File: src/rtl/pc_sequencer.sv
// Program-counter sequencer: stall / return / call / jump / branch / sequential next-PC selection.
// Optional return-address stack is enabled by defining PC_SEQ_RAS_EN; without it call behaves as jump.
module pc_sequencer #(
  parameter int PC_W      = 16,
  parameter int STEP      = 2,
  parameter int RESET_PC  = 0,
  parameter int RAS_DEPTH = 4
) (
  input  logic            CLK,
  input  logic            rst_n,
  input  logic            stall,
  input  logic            branch_en,
  input  logic [PC_W-1:0] branch_off,
  input  logic            jump_en,
  input  logic            call_en,
  input  logic [PC_W-1:0] jump_addr,
  input  logic            ret_en,
  output logic [PC_W-1:0] PC,
  output logic [PC_W-1:0] PCnext,
  output logic            ras_empty,
  output logic            ras_full,
  output logic            ras_err
);

  typedef enum logic [2:0] {
    OP_HOLD,
    OP_RET,
    OP_CALL,
    OP_JUMP,
    OP_BRANCH,
    OP_SEQ
  } op_e;

  op_e             op;
  logic [PC_W-1:0] seq_pc;
  logic [PC_W-1:0] ras_top;

  assign seq_pc = PC + PC_W'(STEP);

  // Strict priority decode; lower-priority requests in the same cycle are dropped.
  always_comb begin
    op = OP_SEQ;
    if (stall) begin
      op = OP_HOLD;
`ifdef PC_SEQ_RAS_EN
    end else if (ret_en) begin
      op = OP_RET;
    end else if (call_en) begin
      op = OP_CALL;
`else
    end else if (call_en) begin
      op = OP_JUMP;
`endif
    end else if (jump_en) begin
      op = OP_JUMP;
    end else if (branch_en) begin
      op = OP_BRANCH;
    end
  end

  always_comb begin
    PCnext = seq_pc;
    case (op)
      OP_HOLD:   PCnext = PC;
      OP_RET:    PCnext = ras_empty ? seq_pc : ras_top;
      OP_CALL:   PCnext = jump_addr;
      OP_JUMP:   PCnext = jump_addr;
      OP_BRANCH: PCnext = PC + branch_off;
      default:   PCnext = seq_pc;
    endcase
  end

  always_ff @(posedge CLK or negedge rst_n) begin
    if (!rst_n) begin
      PC <= PC_W'(RESET_PC);
    end else begin
      PC <= PCnext;
    end
  end

`ifdef PC_SEQ_RAS_EN
  localparam int PTR_W = (RAS_DEPTH > 1) ? $clog2(RAS_DEPTH) : 1;
  localparam int CNT_W = $clog2(RAS_DEPTH + 1);

  logic [PC_W-1:0]  ras_mem [RAS_DEPTH];
  logic [PTR_W-1:0] wr_ptr;
  logic [CNT_W-1:0] count;
  logic             do_push;
  logic             do_pop;
  logic             err_next;

  assign ras_empty = (count == '0);
  assign ras_full  = (count == CNT_W'(RAS_DEPTH));
  assign ras_top   = ras_mem[wr_ptr - PTR_W'(1)];
  assign do_push   = (op == OP_CALL);
  assign do_pop    = (op == OP_RET) && !ras_empty;
  assign err_next  = (do_push && ras_full) || ((op == OP_RET) && ras_empty);

  // wr_ptr is the next free slot; when full it also addresses the oldest entry,
  // so a push on a full stack overwrites the oldest return address.
  always_ff @(posedge CLK or negedge rst_n) begin
    if (!rst_n) begin
      wr_ptr  <= '0;
      count   <= '0;
      ras_err <= 1'b0;
    end else begin
      ras_err <= err_next;
      if (do_push) begin
        wr_ptr <= wr_ptr + PTR_W'(1);
        if (!ras_full) begin
          count <= count + CNT_W'(1);
        end
      end else if (do_pop) begin
        wr_ptr <= wr_ptr - PTR_W'(1);
        count  <= count - CNT_W'(1);
      end
    end
  end

  always_ff @(posedge CLK) begin
    if (do_push) begin
      ras_mem[wr_ptr] <= seq_pc;
    end
  end
`else
  localparam int unused_depth = RAS_DEPTH;
  logic unused_ret;

  assign unused_ret = ret_en;
  assign ras_top    = seq_pc;
  assign ras_empty  = 1'b1;
  assign ras_full   = 1'b0;
  assign ras_err    = 1'b0;
`endif

endmodule

File: config.mk
export PLATFORM = ihp-sg13g2
export DESIGN_NAME = pc_sequencer
export DESIGN_NICKNAME = d
export VERILOG_FILES = /design/src/rtl/pc_sequencer.sv
export SDC_FILE = /design/constraint.sdc
export NUM_CORES = 1
export LEC_CHECK = 0
export CAP_MARGIN = 20
export CORE_ASPECT_RATIO = 1.75
export CORE_UTILIZATION = 45
export CTS_CLUSTER_DIAMETER = 30
export DETAILED_ROUTE_END_ITERATION = 6
export DONT_BUFFER_PORTS = 1
export GPL_TIMING_DRIVEN = 0
export SLEW_MARGIN = 30
export SYNTH_ARGS = -nofsm -noshare
export SYNTH_HDL_FRONTEND = slang
export SYNTH_SLANG_ARGS = --single-unit
File: constraint.sdc
create_clock -name CLK -period 2.75 [get_ports CLK]
set_input_delay 0.6875 -clock CLK [delete_from_list [all_inputs] [get_ports CLK]]
set_output_delay 0.6875 -clock CLK [all_outputs]
set_load 0.02 [all_outputs]
==> flow_metrics.tcl, run 1 <==
set metrics [dict create \
    via_per_inst 6.41 \
    critical_path_class "in -> out" \
    combinationalPowerShare_pct 33.2 \
    cpMostUsedCell "o21ai_1" \
    pwr-share-seq_pct 51.0 \
    synth_top_area_share_pct 24.7 \
    cts_tree "built" \
    clock.fmax_ghz 0.366 \
    vdd_drop_max_v 0.00164 \
    globalplace.congestion 0.505 \
    synth_most_common_cell "nor2_1" \
    worstHoldPathType "reg -> reg" \
    crit_path_max_incr_delay_ns 0.24 \
    numPortBuffers 0 \
    wl_mm 8.02 \
    die_area_um2 14400 \
    post-place-ws_ns -0.259 \
    detailedRoute.firstIterationViolations 127 \
    timing.final.crit_period_ns 2.73 \
    worst_slack_ns 0.0210 \
    core_um2 6890 \
    drcViolationCount 0 \
    most_common_library_cells_after_synthesis "nor2_1 (41), o21ai_1 (36), a21oi_1 (28)" \
    fin_crit_sh_pct 99.2 \
    clkPwrFrac_pct 15.8 \
    maxCapViolations 0 \
    antenna_left 0 \
    antenna_cells 0 \
    rows 29 \
    fanout_violations 0 \
    critical_path.endpoint_type "output pin" \
    dr.pass1.iters 4 \
    crit_slowest_cell "o21ai_1" \
    final-max-slew-violation-count 0 \
    largest_register "PC" \
    final_cells 287 \
    synth_warnings 1 \
    grt_antenna_before_repair 0 \
    postSynthRegisterBits 16 \
    hpwl_mm 6.45 \
    final_setup_fails 0 \
    fillers 464 \
    grt_pass1_vias 1740 \
    top_regs "PC: 16 flops" \
    path_cells "nand3_1, a221oi_1, o21ai_1, o21ai_1, a21o_2, a22oi_1, nand2b_2, mux2_1, o21ai_1" \
    taps 0 \
    grt_first_pass_wirelength_mm 12.3 \
    powerDensity_nw_per_um2 236 \
    crit_path_max_fanout 3 \
    grt_overflow 0 \
    swShare_pct 33.5 \
    hold_violations 0 \
    placed_cells_incl_taps 275 \
    cts_htree_levels 2 \
    grt_max_degree 17 \
    least_margin_pin_slew_ns 0.356 \
    worst_path_dominant_cell_family "compound AO/OA/AOI/OAI gates" \
    proportion_of_synthesized_chip_area_in_sequential_cells_pct 24.7 \
    skew_ns 0.00159 \
    multiInputGateArea_um2 2230 \
    dieWidth_um 98.5 \
    final_layout_size_suffix_gt1_share_pct 7.67 \
    die_extent_in_y_um 146 \
    area_delta_synth_final_pct 8.00 \
    ys_types 30 \
    pin_count 74 \
    finalSetupTns_ns 0 \
    clock_pin_slew_reported_for_the_worst_setup_and_hold_paths_after_clock_tree_synthesis_ns 0.04 \
    detailroute.via_count 1841 \
    number_of_sinks_driven_by_the_clock_tree 16 \
    rsz0062_at_grt "yes" \
    worst_ep_arrival_time_ns 2.04 \
    power_report.internal_total_mw 0.538 \
    cts_root_buf "buf_4" \
    layout.nets 328 \
    gr-usage-all-layers_pct 8.02 \
    crit_path_start_kind "primary input" \
    power_switching_mw 0.271 \
    final.hold.worst_slack_ns 0.570 \
    wl_per_cell_um 28.0 \
    max-clock-path-buffers 2 \
    synth_top_cell_by_area "dfrbpq_1" \
    largest_register_ffs 16 \
    cts_inserted_buffers 5 \
    synthesis.area_per_instance_um2 12.0 \
    total_area_of_sequential_cells_um2 784 \
    syn_std_cell_area_um2 3180 \
    final_core_util_pct 49.7 \
    timing.slew.headroom_pct 85.8 \
    postSynthCellCount 265 \
    worst_skew_pair.late_latency_ns 0.19 \
    post_synth_main_area_contributors "dfrbpq_1 (25%), o21ai_1 (10%), xnor2_1 (9.6%)" \
    initial_utilization_pct 46.1 \
    critPathRequiredTime_ns 2.06 \
    synthFlopType "dfrbpq_1" \
    critical_path.n_buffers_inverters 0 \
    result_of_the_run "completed" \
    p_leak_nw 223 \
    hold_buffers 0 \
]
logic make-up after synthesis:
group | synth area share [%]
flops | 24.7
other cells | 0.457
compound gates | 29.7
buf+inv | 6.00
mux | 1.14
xor+xnor | 12.3
simple gates | 25.7
power by group through the flow:
stage                     registers [mW]  logic [mW]  clock network [mW]
after floorplan                    0.404       0.209                   0
after global placement             0.417       0.244                   0
after detailed placement           0.418       0.250                   0
after CTS                          0.415       0.255               0.130
after global routing               0.420       0.299               0.140
final                              0.413       0.269               0.128
timing repair:
| action | 4_1_cts | 5_1_grt |
|---|---|---|
| setup buffers | 3 | 4 |
| pin swaps | 4 | 12 |
| gates resized for setup | 0 | 13 |
| endpoints found under the hold margin | 0 | 0 |
| setup endpoints to repair | 5 | 6 |
metrics by stage:
step                total power, mW  area [um2]
detailed placement            0.668        3250
global placement              0.661        3180
finish                        0.809        3430
CTS                           0.799        3340
floorplan                     0.613        3180
global route                  0.859        3430
layer usage:
layer	global-route usage, %	up-vias	routed length [um]
Metal5	0	-	0
Metal4	0.0995	0	182
Metal3	10.0	41	2820
Metal2	23.4	822	5020
Metal1	-	978	-
placed cells by master, fill, tap and decap left out, drive strengths merged:
master | synthesis | layout
mux2 | 2 | 2
nor2b | 1 | 1
nand2b | 8 | 8
and2 | 4 | 4
tiehi | 1 | 1
or2 | 7 | 7
nor2 | 41 | 41
xor2 | 6 | 6
nor4 | 2 | 2
dfrbpq | 16 | 16
xnor2 | 21 | 21
nand4 | 3 | 3
a21o | 15 | 15
a22oi | 13 | 13
and4 | 1 | 1
a21oi | 28 | 28
inv | 12 | 12
buf | 14 | 35
a221oi | 2 | 2
tielo | 1 | 2
o21ai | 36 | 36
nand3b | 1 | 1
nand3 | 9 | 9
nor3 | 6 | 6
nand2 | 15 | 15
layout make-up:
type | instances | area share, %
clock buffer | 5 | 2.12
tie | 3 | 0.635
timing repair buffer | 16 | 3.70
multi-input combinational | 221 | 65.1
sequential | 16 | 22.9
buffer | 14 | 3.65
inverter | 12 | 1.90
worst min-delay path, stage by stage (launching register included):
cell      delay (ns)
dfrbpq_1        0.27
o21ai_1         0.07
o21ai_1         0.15
path summary, 6_finish.rpt:
path | startpoint | to | slack (ns) | cells after the start
worst max-delay path | branch_off[1] | PCnext[15] | 0.02 | 9
min in group asynchronous | rst_n | PC[2]$_DFF_PN0_ | 0.60 | 0
worst min register to register | PC[0]$_DFF_PN0_ | PC[0]$_DFF_PN0_ | 0.57 | 2
worst max register to register | PC[0]$_DFF_PN0_ | PC[15]$_DFF_PN0_ | 0.84 | 9
worst min-delay path | PC[0]$_DFF_PN0_ | PC[0]$_DFF_PN0_ | 0.57 | 2
max in group asynchronous | rst_n | PC[10]$_DFF_PN0_ | 2.13 | 0
No activity file was read; power rests on OpenSTA's default activity.
==> run 2, diff against run 1 <==
Settings changed: MAX_ROUTING_LAYER set to Metal4.
==> flow_metrics.tcl, run 2 (same netlist as run 1, synthesis figures left out) <==
set metrics [dict create \
    worst_r2r_startpoint "PC[0]$_DFF_PN0_" \
    die_area_um2 14400 \
    final.hold.worst_slack_ns 0.565 \
    crit_path_start_kind "primary input" \
    critical_path_class "in -> out" \
    detailed_place.area_um2 3250 \
    wl_per_cell_um 27.9 \
    antenna_left 0 \
    vdd_drop_max_v 0.00163 \
    path_cells "nand3_1, a221oi_1, o21ai_1, o21ai_1, a21o_2, a22oi_1, nand2b_2, mux2_1, o21ai_1" \
    sum_of_metal3_wire_segment_lengths_after_detailed_routing_mm 2.81 \
    dieWidth_um 98.5 \
    cts_tree "built" \
    grt_overflow 0 \
    dr.pass1.iters 4 \
    timing.final.crit_period_ns 2.73 \
    critical_path.endpoint_type "output pin" \
    critPathRequiredTime_ns 2.06 \
    largest_register_ffs 16 \
    gr-usage-metal2_pct 23.9 \
    total_area_of_sequential_cells_um2 784 \
    grt_max_degree 17 \
    final_layout_size_suffix_gt1_share_pct 7.67 \
    route.metal4.wl_um 123 \
    grt_first_pass_wirelength_mm 12.3 \
    drcViolationCount 0 \
    fanout_violations 0 \
    crit_path_max_incr_delay_ns 0.24 \
    timing.slew.headroom_pct 85.8 \
    multiInputGateArea_um2 2230 \
    worst_ep_arrival_time_ns 2.04 \
    worstHoldPathType "reg -> reg" \
    hold_violations 0 \
    crit_path_max_fanout 3 \
    fillers 464 \
    rsz0062_at_grt "yes" \
    holdPathStages 2 \
    min_delay_startpoint "PC[0]$_DFF_PN0_" \
    globalplace.congestion 0.626 \
    powerDensity_nw_per_um2 236 \
    gr-usage-all-layers_pct 11.1 \
    final_setup_fails 0 \
    route.layer.metal2.wl_mm 5.07 \
    wl_mm 8.01 \
    cts_root_buf "buf_4" \
    detailroute.via_count 1811 \
    cts_htree_levels 2 \
    max-clock-path-buffers 2 \
    rows 29 \
    crit_slowest_cell "o21ai_1" \
    largest_register "PC" \
    fin_crit_sh_pct 99.1 \
    number_of_sinks_driven_by_the_clock_tree 16 \
    grt_pass1_vias 1746 \
    least_margin_pin_slew_ns 0.357 \
    result_of_the_run "completed" \
    cpMostUsedCell "o21ai_1" \
    area_delta_synth_final_pct 8.00 \
    via_per_inst 6.31 \
    leading_cell_types_in_the_layout_fill_and_taps_excluded "nor2_1 (40), o21ai_1 (36), a21oi_1 (26), buf_1 (25), xnor2_1 (21)" \
    maxCapViolations 0 \
    die_extent_in_y_um 146 \
    antenna_cells 0 \
    final-max-slew-violation-count 0 \
    p_leak_nw 223 \
    top_regs "PC: 16 flops" \
    r2r.worst_path.cells 9 \
    cp-startpoint "branch_off[1]" \
    skew_ns 0.00306 \
    stdcell_area_um2 3430 \
    grt_antenna_before_repair 0 \
    hold_buffers 0 \
    detailedRoute.firstIterationViolations 118 \
    hpwl_mm 6.45 \
    cts_inserted_buffers 5 \
    numPortBuffers 0 \
    clock_pin_slew_reported_for_the_worst_setup_and_hold_paths_after_clock_tree_synthesis_ns 0.04 \
    grt_busiest_layer "Metal2" \
    core_um2 6890 \
    metal3_track_demand_over_resource_in_global_routing_pct 9.83 \
    clock.fmax_ghz 0.367 \
    pin_count 74 \
    layout.nets 328 \
    final_common_cell "nor2_1" \
    initial_utilization_pct 46.1 \
    worst_skew_pair.late_latency_ns 0.19 \
    taps 0 \
    global_routing_usage_on_metal4_pct 0 \
]
run 2: routing by layer:
layer	share of wire, %	vias up
Metal5	0	-
Metal2	63	807
Metal1	-	980
Metal4	1.5	0
Metal3	35	24
run 2: final cells by class:
cell class | instances | share of cell area, %
plain buffers | 14 | 3.65
clock buffers | 5 | 2.12
inverters | 12 | 1.90
multi-input cells | 221 | 65.1
flip-flops and latches | 16 | 22.9
tie cells | 3 | 0.635
repair buffers | 16 | 3.70
run 2: through the flow:
step	instances	setup TNS, ns	worst slack [ns]	utilization (%)	total power [mW]
6_report	287	0	0.0240	49.7	0.808
4_1_cts	283	0	0.00613	48.5	0.799
5_1_grt	287	-0.212	-0.0838	49.7	0.859
3_5_place_dp	275	-0.716	-0.259	47.1	0.668
2_1_floorplan	266	0	0.0466	-	0.613
3_3_place_gp	266	-0.687	-0.252	46.2	0.661
run 2: path summary, 6_finish.rpt:
path	to	slack [ns]
hold reg to reg	PC[0]$_DFF_PN0_	0.57
setup / recovery	PCnext[15]	0.02
min in group asynchronous	PC[4]$_DFF_PN0_	0.60
hold / removal	PC[0]$_DFF_PN0_	0.57
setup reg to reg	PC[15]$_DFF_PN0_	0.85
max in group asynchronous	PC[10]$_DFF_PN0_	2.13
run 2: what timing repair did:
item                                    CTS  global route
resized for setup                         0            13
pin swaps                                 4            12
setup buffers                             3             4
endpoints found under the hold margin     0             0
endpoints found under the setup margin    5             6
run 2: critical path, delay by kind of cell:
kind               cells  cell delay, ns
AOI/OAI and AO/OA      6            0.99
muxes                  1            0.13
and+or+nand+nor        2            0.23
run 2: where the power goes:
part | switching [mW] | internal [mW]
Clock | 0.0595 | 0.0667
Combinational | 0.152 | 0.117
Sequential | 0.0592 | 0.354
Total | 0.270 | 0.538
==> run 3, diff against run 2 <==
Settings changed: CORE_ASPECT_RATIO 1.75 to 0.6.
==> flow_metrics.tcl, run 3 (same netlist as run 1, synthesis figures left out) <==
set metrics [dict create \
    result_of_the_run "complete, but fails checks" \
    combinationalPowerShare_pct 33.3 \
    clock.fmax_ghz 0.360 \
    grt_antenna_before_repair 0 \
    numPortBuffers 0 \
    worstHoldPathType "in -> async" \
    detailroute.via_count 1930 \
    fanout_violations 0 \
    worst_skew_pair.late_latency_ns 0.19 \
    crit_path_start_kind "primary input" \
    worst_r2r_startpoint "PC[0]$_DFF_PN0_" \
    finalSetupTns_ns -0.0373 \
    swShare_pct 33.9 \
    crit_path_max_fanout 5 \
    grt_first_pass_wirelength_mm 12.5 \
    antenna_left 0 \
    powerDensity_nw_per_um2 237 \
    initial_utilization_pct 48.6 \
    r2r.worst_path.cells 11 \
    globalplace.congestion 0.634 \
    skew_ns 0.00406 \
    detailedRoute.firstIterationViolations 138 \
    power_switching_mw 0.277 \
    cts_htree_levels 2 \
    critical_path.endpoint_type "output pin" \
    top_regs "PC: 16 flops" \
    area_delta_synth_final_pct 8.57 \
    final-max-slew-violation-count 0 \
    multiInputGateArea_um2 2220 \
    reg2reg_to "PC[15]$_DFF_PN0_" \
    timing.slew.headroom_pct 85.3 \
    gr-usage-all-layers_pct 11.0 \
    final.hold.worst_slack_ns 0.594 \
    total_area_of_sequential_cells_um2 784 \
    wl_mm 8.39 \
    power_mw 0.817 \
    pwr-share-seq_pct 50.8 \
    clock_pin_slew_reported_for_the_worst_setup_and_hold_paths_after_clock_tree_synthesis_ns 0.04 \
    via_per_inst 6.63 \
    failing_checks "negative setup slack" \
    grt_pass1_vias 1882 \
    worst_slack_ns -0.0265 \
    largest_register_ffs 16 \
    hold_buffers 0 \
    antenna_cells 0 \
    least_margin_pin_slew_ns 0.369 \
    die_area_um2 14400 \
    clkPwrFrac_pct 15.9 \
    taps 0 \
    hpwl_mm 6.51 \
    layout.nets 332 \
    cts_inserted_buffers 5 \
    dieWidth_um 143 \
    wl_per_cell_um 28.8 \
    number_of_sinks_driven_by_the_clock_tree 16 \
    grt_max_degree 17 \
    core_um2 6530 \
    max-clock-path-buffers 2 \
    vdd_drop_max_v 0.00278 \
    power_report.internal_total_mw 0.540 \
    critical_path_class "in -> out" \
    worst_ep_arrival_time_ns 2.09 \
    fillers 413 \
    pin_count 74 \
    dr.pass1.iters 4 \
    p_leak_nw 202 \
    final_setup_fails 2 \
    drcViolationCount 0 \
    cts_tree "built" \
    timing.final.crit_period_ns 2.78 \
    final_common_cell "nor2_1" \
    leading_cell_types_in_the_layout_fill_and_taps_excluded "nor2_1 (41), o21ai_1 (36), buf_1 (28), a21oi_1 (26), xnor2_1 (21)" \
    die_extent_in_y_um 100 \
    fin_crit_sh_pct 101 \
    critPathRequiredTime_ns 2.06 \
    stdcell_area_um2 3450 \
    rows 16 \
    final_layout_size_suffix_gt1_share_pct 7.56 \
    final_core_util_pct 52.8 \
    detailed_place.area_um2 3250 \
    cts_root_buf "buf_4" \
    grt_overflow 0 \
    largest_register "PC" \
    rsz0062_at_grt "yes" \
    hold_violations 0 \
    maxCapViolations 0 \
    reg2reg_setup_slack_ns 0.78 \
]
[run 3: what timing repair did]
item,CTS,global route
setup buffers,7,5
endpoints found under the setup margin,5,7
pin swaps,8,11
resized for setup,3,7
[run 3: cell type report]
type	instances	share of cell area, %
buffer	14	3.63
clock buffer	5	2.11
inverter	12	1.89
multi-input combinational	221	64.4
sequential	16	22.7
tie	3	0.632
timing repair buffer	20	4.58
[run 3: worst max-delay path, stage by stage]
cell and delay (ns):
nand3_1 0.08, a221oi_1 0.17, buf_2 0.13, o21ai_1 0.07, buf_4 0.09, o21ai_1 0.15
a21o_2 0.13, a22oi_1 0.08, nand2b_2 0.13, mux2_1 0.13, o21ai_1 0.24
[run 3: power groups by stage]
stage / Combinational [mW] / Sequential [mW] / Clock [mW]
global placement: 0.242 / 0.418 / 0
CTS: 0.261 / 0.416 / 0.132
detailed placement: 0.249 / 0.419 / 0
finish: 0.272 / 0.415 / 0.130
floorplan: 0.209 / 0.404 / 0
global route: 0.302 / 0.421 / 0.143
[run 3: layer usage]
| layer | GRT usage, % | share of wire [%] | wire length, um | up-vias |
|---|---|---|---|---|
| Metal1 | - | - | - | 977 |
| Metal2 | 16.9 | 44 | 3720 | 902 |
| Metal3 | 14.8 | 53 | 4480 | 51 |
| Metal4 | 0 | 2.4 | 199 | 0 |
| Metal5 | - | 0 | 0 | - |
[run 3: worst max path at each step]
stage                     cells past startpoint  slack, ns          to          start
after global routing                         11      -0.14  PCnext[15]  branch_off[0]
after detailed placement                      9      -0.34  PCnext[15]  branch_off[0]
final                                        11      -0.03  PCnext[15]  branch_off[0]
after global placement                        9      -0.32  PCnext[15]  branch_off[0]
after CTS                                    10      -0.08  PCnext[15]  branch_off[1]
after floorplan                               9       0.05  PCnext[15]  branch_off[0]
[run 3: stage by stage]
step | cells | setup slack (ns)
6_report | 291 | -0.0265
5_1_grt | 291 | -0.140
4_1_cts | 286 | -0.0831
3_5_place_dp | 275 | -0.337
3_3_place_gp | 266 | -0.318
2_1_floorplan | 266 | 0.0466
